**src/rtl/instr_encoder.sv**
```systemverilog
// instr_encoder
// Encodes an RV32I instruction from a decoded field set (op, rd, rs1, rs2,
// imm), tags each legal word with a running byte address and queues the
// {word, address} pair in a small FIFO for an instruction-memory writer.
// Illegal requests are dropped, flagged with a one-cycle err pulse and
// counted in a saturating 8-bit error counter.

module instr_encoder #(
  parameter int ADDR_WIDTH = 12,
  parameter int DEPTH      = 4
) (
  input  logic                  clk,
  input  logic                  rst_n,
  input  logic                  in_valid,
  output logic                  in_ready,
  input  logic [3:0]            in_op,
  input  logic [4:0]            in_rd,
  input  logic [4:0]            in_rs1,
  input  logic [4:0]            in_rs2,
  input  logic [31:0]           in_imm,
  output logic                  out_valid,
  input  logic                  out_ready,
  output logic [31:0]           out_data,
  output logic [ADDR_WIDTH-1:0] out_addr,
  output logic                  err,
  output logic [7:0]            err_count
);

  localparam int PTR_W = (DEPTH > 1) ? $clog2(DEPTH) : 1;
  localparam int CNT_W = PTR_W + 1;

  // Operation codes carried on in_op; 14 and 15 are not assigned.
  typedef enum logic [3:0] {
    OP_ADD  = 4'd0,
    OP_SUB  = 4'd1,
    OP_AND  = 4'd2,
    OP_OR   = 4'd3,
    OP_XOR  = 4'd4,
    OP_ADDI = 4'd5,
    OP_ANDI = 4'd6,
    OP_ORI  = 4'd7,
    OP_XORI = 4'd8,
    OP_LW   = 4'd9,
    OP_SW   = 4'd10,
    OP_BEQ  = 4'd11,
    OP_BNE  = 4'd12,
    OP_JAL  = 4'd13
  } op_e;

  // RV32I major opcodes used by this encoder.
  localparam logic [6:0] OPC_OP     = 7'b0110011;
  localparam logic [6:0] OPC_OP_IMM = 7'b0010011;
  localparam logic [6:0] OPC_LOAD   = 7'b0000011;
  localparam logic [6:0] OPC_STORE  = 7'b0100011;
  localparam logic [6:0] OPC_BRANCH = 7'b1100011;
  localparam logic [6:0] OPC_JAL    = 7'b1101111;

  // funct3 shared by the register and immediate forms of each ALU op.
  function automatic logic [2:0] alu_funct3(input logic [3:0] op);
    logic [2:0] f3;
    f3 = 3'b000;
    case (op)
      OP_AND, OP_ANDI: f3 = 3'b111;
      OP_OR,  OP_ORI:  f3 = 3'b110;
      OP_XOR, OP_XORI: f3 = 3'b100;
      default:         f3 = 3'b000;
    endcase
    return f3;
  endfunction

  // ---------------------------------------------------------------------------
  // State
  // ---------------------------------------------------------------------------
  logic [31:0]           mem_data_q [DEPTH];
  logic [ADDR_WIDTH-1:0] mem_addr_q [DEPTH];
  logic [PTR_W-1:0]      wr_ptr_q, rd_ptr_q;
  logic [CNT_W-1:0]      count_q, count_d;
  logic [ADDR_WIDTH-1:0] addr_q, addr_d;
  logic                  err_q, err_d;
  logic [7:0]            err_count_q, err_count_d;

  // Encoder outputs
  logic [31:0] word_d;
  logic        legal_d;

  // Immediate range checks: sign bits above the field must all agree.
  logic imm12_ok, br_ok, jal_ok;
  assign imm12_ok = (&in_imm[31:11]) | ~(|in_imm[31:11]);
  assign br_ok    = ((&in_imm[31:12]) | ~(|in_imm[31:12])) & ~in_imm[0];
  assign jal_ok   = ((&in_imm[31:20]) | ~(|in_imm[31:20])) & ~in_imm[0];

  // Build the instruction word and its legality from the current request.
  always_comb begin
    // NOTE: every output gets a default first so no path leaves it unassigned,
    // which would otherwise infer a latch.
    word_d  = '0;
    legal_d = 1'b0;
    case (in_op)
      OP_ADD, OP_SUB, OP_AND, OP_OR, OP_XOR: begin
        word_d  = {(in_op == OP_SUB) ? 7'b0100000 : 7'b0000000,
                   in_rs2, in_rs1, alu_funct3(in_op), in_rd, OPC_OP};
        legal_d = 1'b1;
      end
      OP_ADDI, OP_ANDI, OP_ORI, OP_XORI: begin
        word_d  = {in_imm[11:0], in_rs1, alu_funct3(in_op), in_rd, OPC_OP_IMM};
        legal_d = imm12_ok;
      end
      OP_LW: begin
        word_d  = {in_imm[11:0], in_rs1, 3'b010, in_rd, OPC_LOAD};
        legal_d = imm12_ok;
      end
      OP_SW: begin
        word_d  = {in_imm[11:5], in_rs2, in_rs1, 3'b010, in_imm[4:0], OPC_STORE};
        legal_d = imm12_ok;
      end
      OP_BEQ, OP_BNE: begin
        word_d  = {in_imm[12], in_imm[10:5], in_rs2, in_rs1,
                   (in_op == OP_BNE) ? 3'b001 : 3'b000,
                   in_imm[4:1], in_imm[11], OPC_BRANCH};
        legal_d = br_ok;
      end
      OP_JAL: begin
        word_d  = {in_imm[20], in_imm[10:1], in_imm[11], in_imm[19:12],
                   in_rd, OPC_JAL};
        legal_d = jal_ok;
      end
      default: begin
        word_d  = '0;
        legal_d = 1'b0;
      end
    endcase
  end

  // ---------------------------------------------------------------------------
  // Handshakes
  // ---------------------------------------------------------------------------
  logic accept, push, pop;

  // in_ready depends on occupancy only, so a full FIFO blocks a push even
  // when the head is being popped in the same cycle.
  assign in_ready  = (count_q < CNT_W'(DEPTH));
  assign out_valid = (count_q != '0);
  assign accept    = in_valid & in_ready;
  assign push      = accept & legal_d;
  assign pop       = out_valid & out_ready;

  // Empty FIFO presents zeros so stale entries never leak after reset.
  assign out_data  = out_valid ? mem_data_q[rd_ptr_q] : '0;
  assign out_addr  = out_valid ? mem_addr_q[rd_ptr_q] : '0;
  assign err       = err_q;
  assign err_count = err_count_q;

  // Next-state for occupancy, address counter and error tracking.
  always_comb begin
    count_d     = count_q;
    addr_d      = addr_q;
    err_d       = accept & ~legal_d;
    err_count_d = err_count_q;
    case ({push, pop})
      2'b10:   count_d = count_q + CNT_W'(1);
      2'b01:   count_d = count_q - CNT_W'(1);
      default: count_d = count_q;
    endcase
    if (push) begin
      addr_d = addr_q + ADDR_WIDTH'(4);
    end
    if (err_d && (err_count_q != 8'hFF)) begin
      err_count_d = err_count_q + 8'd1;
    end
  end

  // FIFO storage: written only on a legal push.
  // NOTE: the storage array has no reset; an empty FIFO never exposes it, so
  // clearing pointers and count is enough and the array maps to plain RAM.
  always_ff @(posedge clk) begin
    if (push) begin
      mem_data_q[wr_ptr_q] <= word_d;
      mem_addr_q[wr_ptr_q] <= addr_q;
    end
  end

  // Control registers: pointers, occupancy, address counter, error state.
  always_ff @(posedge clk or negedge rst_n) begin
    if (!rst_n) begin
      wr_ptr_q    <= '0;
      rd_ptr_q    <= '0;
      count_q     <= '0;
      addr_q      <= '0;
      err_q       <= 1'b0;
      err_count_q <= '0;
    end else begin
      // NOTE: state registers use non-blocking assignment so every register
      // samples the pre-edge values regardless of statement order.
      if (push) wr_ptr_q <= wr_ptr_q + PTR_W'(1);
      if (pop)  rd_ptr_q <= rd_ptr_q + PTR_W'(1);
      count_q     <= count_d;
      addr_q      <= addr_d;
      err_q       <= err_d;
      err_count_q <= err_count_d;
    end
  end

endmodule

```
**config.mk**
```make
export PLATFORM = ihp-sg13g2
export DESIGN_NAME = instr_encoder
export DESIGN_NICKNAME = d
export VERILOG_FILES = /design/src/rtl/instr_encoder.sv
export SDC_FILE = /design/constraint.sdc
export NUM_CORES = 1
export LEC_CHECK = 0
export CAP_MARGIN = 10
export CORE_UTILIZATION = 45
export DETAILED_ROUTE_END_ITERATION = 6
export DONT_BUFFER_PORTS = 1
export PLACE_DENSITY = 0.7
export SKIP_CTS_REPAIR_TIMING = 1
export SLEW_MARGIN = 10
export SYNTH_ARGS = -nofsm -noshare
export SYNTH_HDL_FRONTEND = slang
export SYNTH_SLANG_ARGS = --single-unit
```
**constraint.sdc**
```tcl
create_clock -name clk -period 5.2 [get_ports clk]
set_clock_uncertainty 0.15 [all_clocks]
set_input_delay 0.26 -clock clk [delete_from_list [all_inputs] [get_ports clk]]
set_output_delay 0.26 -clock clk [all_outputs]
set_load 0.01 [all_outputs]
```
==> summary.md, run 1 <==
| Metric | Value |
|---|---|
| Yosys cell types | `36` |
| Clock insertion delay at the later pin of the skew report | `0.37 ns` |
| Rel. slew slack | `71.1%` |
| Failing checks | `hold timing, fanout limit` |
| WL final | `slightly below 30 mm` |
| Finished Core Util | `51.7%` |
| Area growth syn-to-layout | `13.6%` |
| Initial antenna violation count | `0` |
| GRT Overall Usage | `7.51%` |
| Synth warn | `1` |
| Vias in the first global route | `~6200` |
| Critical path peak fanout | `8` |
| Die Y | `between 200 and 250 um` |
| Area of the die | `0.0526 mm2` |
| #FFs+latches synth | `approximately 190` |
| Most frequent CP cell | `buf_1` |
| Hold Vio Cnt, Final | `1` |
| Synth top area cells | `dfrbpq_1 (54%), mux2_1 (17%), mux4_1 (9.0%)` |
| Critical Path End Type | `primary output` |
| Worst Path Buf+Inv | `2` |
| Fraction of layout cells with a size suffix above 1 | `5.91%` |
| Htree depth | `5` |
| P_leak | `1260 nW` |
| Main synth FF type | `dfrbpq_1` |
| Worst path top cell family by delay | `buffers and inverters` |
| TritonCTS Sinks | `186` |
| Status | `finished with violations` |
| Pwr dens | `282 mW/mm2` |
| GRT overflow | `0` |
| Mean Syn Cell Area | `around 23 um2` |
| Crit start category | `register` |
| Initial DRC Count | `250` |
| Netlist Area Pre-Place | `approximately 0.017 mm2` |
| Final setup viols | `0` |
| Crit path required time | `4.79 ns` |
| Num tapcells | `0` |
| Fmax | `404 MHz` |
| Max rail drop VDD | `around 4100 uV` |
| Clk Tree Root Cell | `buf_8` |
| Crit-path cells | `buf_1, buf_1, mux4_1, and2_1` |
| Drt via density | `6.24` |
| # nets final | `981` |
| RSZ-0062 raised after global routing | `false` |
| Diode count | `0` |
| Final hold slack | `-0.00119 ns` |
| Largest net degree at the start of global routing | `27` |
| DP HPWL | `22.1 mm` |
| Via count | `5800` |
| Total of max-cap violations | `0` |
| Worst path slowest cell | `buf_1` |
| PortBufs | `0` |
| Seq/Total Area, Yosys | `53.6%` |
| Clock buffer count from CTS | `between 40 and 50` |
| Yosys top cell by area | `dfrbpq_1` |
| Hold WC Path Type | `in -> reg` |
| Hold_sp | `in_op[1]` |
| Total power | `about 0.0054 W` |
| Starting Density | `45.5%` |
| Synth top area share | `53.6%` |
| Pre-Repair DR Iteration Count | `4` |
| Crit path largest cell delay | `0.43 ns` |
| DRT antenna net count | `0` |
| DRC Markers | `0` |
| First-pass GRT wire length | `44.8 mm` |
| Critical Path Source | `rd_ptr_q[0]` |
| Clock Tree Buf Depth | `3` |
| CTS tree | `built` |
| FP Rows | `51` |
| Worst r2r src | `count_q[2]` |
| Data arrival, critical path | `2.07 ns` |
| Max-fanout violation count | `2` |
| RePlAce Congestion | `0.480` |
| Metal3 routed WL | `14.0 mm` |
| Metal2 WL | `15.0 mm` |
| Die width | `about 230 um` |
| Max-slew violation count | `0` |
| Core area | `0.0374 mm2` |
| Clock Pin Slew Worst Setup and Hold Paths | `0.03 ns` |
| Actual slew at the worst max-slew pin | `0.725 ns` |
| Boundary pin count | `110` |
| Fin cells | `930` |
| Metal4 Wirelength | `543 um` |
| DR WL/cell | `31.7 um` |
| Cells after Synth | `732` |
| Period utilization | `a little under half` |
| Placed cells | `867` |
| Crit path kind | `reg -> out` |
| Final setup TNS | `0 ns` |
| Crit path time final | `2.48 ns` |
## through the flow
stage | setup WS, ns | instance area [um2] | hold WS (ns)
finish | 2.72 | 19300 | -0.00119
global route | 2.62 | 19300 | 0.0129
CTS | 2.69 | 19200 | -0.156
detailed placement | 2.64 | 17700 | 0.147
global placement | 2.59 | 17700 | 0.126
floorplan | 3.38 | 18200 | 0.113
## path summary, 6_finish.rpt
| path | cells after the start | end | slack (ns) |
|---|---|---|---|
| setup reg to reg | 7 | mem_data_q[1][26] | 3.30 |
| hold reg to reg | 1 | count_q[1] | 0.15 |
| max in group asynchronous | 1 | err_count[1] | 4.00 |
| min in group asynchronous | 1 | addr_q[7] | 0.87 |
| hold / removal | 2 | mem_data_q[1][3] | -0.001 |
| setup / recovery | 4 | out_data[5] | 2.72 |
## power breakdown
group | total (W) | switching, W | internal [W]
clock | 0.00136 | 0.000442 | 0.000916
combinational | 0.00119 | 0.000460 | 0.000729
sequential | 0.00290 | 0.000226 | 0.00267
total | 0.00545 | 0.00113 | 0.00432
## cells by family after synthesis
group / synth area share [%]
xor gates and xnor gates: 1.88
and+or+nand+nor: 8.52
other: 0.0854
buffers and inverters: 5.58
AOI/OAI and AO/OA: 4.10
muxes: 26.2
DFF: 53.6
## Yosys cell counts (6+ instances only)
library cell	n
dfrbpq_1	186
mux2_1	162
and2_1	51
buf_1	40
mux4_1	40
o21ai_1	31
nor2_1	23
nand2_1	22
a22oi_1	20
inv_1	20
xnor2_1	19
buf_8	17
nand3_1	17
a21oi_1	13
nand4_1	9
buf_2	6
buf_4	6
nor4_1	6
or2_1	6
## per-layer routing
metal / vias to the layer above / global-route usage, % / share of wire (%)
Metal4: 0 / 0 / 1.8
Metal3: 72 / 12.7 / 47
Metal1: 3026 / - / -
Metal5: - / 0 / 0
Metal2: 2702 / 17.7 / 51
## cell usage in the layout (no fill, tap or decap), drive strengths merged
master and n:
a21o 3, nor2b 3, tielo 2, dlygate4sd3 8
nand4 9, o21ai 31, nand2 22, dfrbpq 186
xnor2 19, a221oi 1, or3 2, buf 93
a21oi 15, a22oi 20, and3 5, nor3 6
nand2b 6, nor4 6, inv 27, nand3 17
or2 6, nand3b 2, and4 1, mux2 162
xor2 3, nor2 24, tiehi 160, mux4 40
and2 51
## flip-flops by register name, summed over array words and instances, names as in the netlist
signal	flops
mem_data_q	120
wr_ptr_q	2
addr_q	10
err_count	8
rd_ptr_q	2
err	1
mem_addr_q	40
count_q	3
## layout make-up
cell class                      instances  area, um2
Multi-Input combinational cell        454       6930
Clock buffer                           49       1500
Tie cell                              162       1180
Clock inverter                          6       32.7
Timing Repair Buffer                   52        450
Fill cell                            1945      18100
Sequential cell                       186       9110
Inverter                               21        116
Note: power is estimated with default switching activity, not from simulation.
==> inputs of run 2 (changes only) <==
Settings changed: ABC_AREA set to 1.
Clock period 5.2 ns to 2.6 ns, I/O delays scaled along.
==> run 2 against run 1 <==
Net effect:
- the run still ends with hold timing, fanout limit unresolved
- first-iteration DRC count rose by 43%
- synthesized cell count increased by 64%
- setup slack got worse by 2.2 ns
- routed wire length increased by 19%
- global-route usage increased by 0.97 points
- critical endpoint is now mem_data_q[3][3]
==> summary.md, run 2 <==
| Metric | Value |
|---|---|
| Failing checks | `hold timing, fanout limit` |
| Diode count | `0` |
| Reg-to-Reg End | `mem_data_q[0][25]` |
| Multi-input logic area | `0.00664 mm2` |
| RePlAce Congestion | `0.502` |
| Pre-Repair DR Iteration Count | `5` |
| DRC Markers | `0` |
| Largest Register | `mem_data_q` |
| Starting Density | `46.0%` |
| Initial DRC Count | `358` |
| Clock Tree Buf Depth | `3` |
| Clk Tree Root Cell | `buf_8` |
| Crit path largest cell delay | `around 0.38 ns` |
| Boundary pin count | `110` |
| DP HPWL | `26.6 mm` |
| Clock insertion delay at the later pin of the skew report | `0.37 ns` |
| Initial antenna violation count | `0` |
| FILL cells | `approximately 2100` |
| Internal | `slightly above 0.008 W` |
| Actual slew at the worst max-slew pin | `0.780 ns` |
| Max rail drop VDD | `between 10000 and 15000 uV` |
| Vias in the first global route | `~8200` |
| Via count | `8287` |
| Rel. slew slack | `68.9%` |
| Final setup TNS | `0 ns` |
| Area growth syn-to-layout | `19.4%` |
| TritonCTS Sinks | `186` |
| WL final | `35.2 mm` |
| Worst r2r src | `count_q[2]` |
| Final hold slack | `-0.0207 ns` |
| Pwr dens | `between 500 and 600 mW/mm2` |
| Yosys cell types | `29` |
| Area of the die | `0.0536 mm2` |
| Most frequent CP cell | `nand2_2` |
| Worst reg2reg path depth | `8` |
| Crit path kind | `in -> reg` |
| Mean Syn Cell Area | `14.5 um2` |
| Most frequent cells in the layout | `nand2_1 (241), a21oi_1 (190), dfrbpq_1 (186)` |
| GRT Overall Usage | `8.48%` |
| Period utilization | `81.0%` |
| Crit-path cells | `dlygate4sd3_1, nand3_1, nor2_2, nor2_2, nor2_1, nand2_2, nand2_2, nand2_2, nor3_2, buf_1, buf_1, nand2_1, nand2_1` |
| Largest net degree at the start of global routing | `27` |
| Data arrival, critical path | `2.21 ns` |
| Switching share of power | `27.2%` |
| Die Y | `roughly 230 um` |
| Clock Pin Slew Worst Setup and Hold Paths | `approximately 0.03 ns` |
| Critical path peak fanout | `7` |
| Fraction of layout cells with a size suffix above 1 | `4.18%` |
| Final Cell Area | `0.0208 mm2` |
| Synth top area share | `52.4%` |
| Synth top cells by count | `nand2_1 (241), a21oi_1 (190), dfrbpq_1 (186), inv_1 (147), o21ai_1 (131)` |
| FP Rows | `51` |
| GRT overflow | `0` |
| #FFs+latches synth | `between 150 and 200` |
| DR WL/cell | `23.7 um` |
| Synth top area cells | `dfrbpq_1 (52%), nand2_1 (10%), a21oi_1 (9.9%)` |
| Cells after Synth | `roughly 1200` |
| Drt via density | `5.58` |
| First-pass GRT wire length | `roughly 54 mm` |
| Yosys top cell by area | `dfrbpq_1` |
| P_leak | `1170 nW` |
| Critical Path Source | `in_op[3]` |
| Synth warn | `1` |
| Largest register FFs | `120` |
| Seq/Total Area, Yosys | `about 52%` |
| # nets final | `1535` |
| Crit start category | `input port` |
| Psw | `about 0.0030 W` |
| RSZ-0062 raised after global routing | `false` |
| Clock power frac | `24.5%` |
| Worst path slowest cell | `dlygate4sd3_1` |
| Critical Path End Type | `register` |
| Num tapcells | `0` |
| Total of max-cap violations | `0` |
| Status | `finished with violations` |
| Max-slew violation count | `0` |
| Die width | `about 230 um` |
| Fmax | `475 MHz` |
| Hold Vio Cnt, Final | `4` |
| Netlist Area Pre-Place | `0.0174 mm2` |
| Count leader, synth | `nand2_1` |
| Fin cells | `1484` |
| Core area | `0.0378 mm2` |
| Main synth FF type | `dfrbpq_1` |
| PortBufs | `0` |
| Hold WC Path Type | `in -> reg` |
| Clock buffer count from CTS | `49` |
| Seq pwr share | `51.8%` |
| CTS tree | `built` |
| Max-fanout violation count | `2` |
| Final setup viols | `0` |
| Top Registers | `mem_data_q (120), mem_addr_q (40), addr_q (10)` |
| Placed cells | `about 1400` |
| Most common cell after layout, fill and taps aside | `nand2_1` |
| Crit path time final | `2.11 ns` |
| Placed Area | `0.0184 mm2` |
| Htree depth | `5` |
| Worst Setup EP | `mem_data_q[3][3]` |
| Total power | `0.0112 W` |
| Crit path required time | `2.70 ns` |
| DRT antenna net count | `0` |
| Combinational power share | `23.7%` |
| R2R setup slack | `0.82 ns` |
| Register area | `0.00911 mm2` |
[run 2: cell types whose count changed in the layout (fill, tap and decap cells not counted), moves of 12 or more]
cell           change
a21oi_1          +177
a22oi_1           -19
and2_1            -49
buf_1             +51
dlygate4sd3_1     +40
inv_1            +127
mux2_1           -162
mux4_1            -40
nand2_1          +219
nand2b_1          +26
nand3_1           +12
nor2_1            +98
o21ai_1          +100
[run 2: per-stage QoR]
| stage | setup WS (ns) | util (%) |
|---|---|---|
| 4_1_cts | 0.475 | 52.9 |
| 2_1_floorplan | 1.11 | - |
| 5_1_grt | 0.287 | 55.0 |
| 3_3_place_gp | 0.521 | 48.8 |
| 3_5_place_dp | 0.497 | 48.8 |
| 6_report | 0.493 | 55.0 |
[run 2: worst min path at each step]
stage	from	end	slack, ns	cells after the start
after floorplan	rst_n	addr_q[10]	0.08	0
after global placement	rst_n	addr_q[5]	0.12	0
after detailed placement	rst_n	addr_q[5]	0.12	0
after CTS	rst_n	addr_q[5]	-0.28	0
after global routing	in_imm[3]	mem_data_q[0][10]	0.002	4
final	in_op[1]	mem_data_q[3][3]	-0.02	5
[run 2: area by class of cell]
type	count	share of cell area, %
Clock buffer	49	7.25
Clock inverter	6	0.157
Inverter	149	3.94
Multi-Input combinational cell	789	32.0
Sequential cell	186	43.9
Tie cell	162	5.66
Timing Repair Buffer	143	7.10
[run 2: logic make-up (layout without fill, tap and decap cells)]
kind of cell              count (synthesis)  after routing  synth area share (%)
xor gates and xnor gates                 16             16                  1.34
and+or+nand+nor                         448            448                  19.8
AOI/OAI and AO/OA                       325            325                  17.1
DFF                                     186            186                  52.4
buffers and inverters                   224            347                  9.29
other                                     2            162                0.0835
[run 2: worst max-delay path: cells and delay by family]
family,cells,cell delay (ns)
buffers and inverters,3,0.81
AND/OR/NAND/NOR,10,1.27
[run 2: metal layers]
layer   wire length (um)  up-vias  track usage, %
Metal5                 4        -               0
Metal4              1250        2               0
Metal3             15200      205            13.4
Metal2             18800     3732            21.4
Metal1                 -     4348               -
[run 2: power by group through the flow]
stage	clock network, W	registers, W	logic, W
floorplan	0	0.00567	0.00195
global placement	0	0.00578	0.00256
detailed placement	0	0.00581	0.00262
CTS	0.00276	0.00578	0.00264
global route	0.00288	0.00586	0.00305
finish	0.00273	0.00578	0.00264
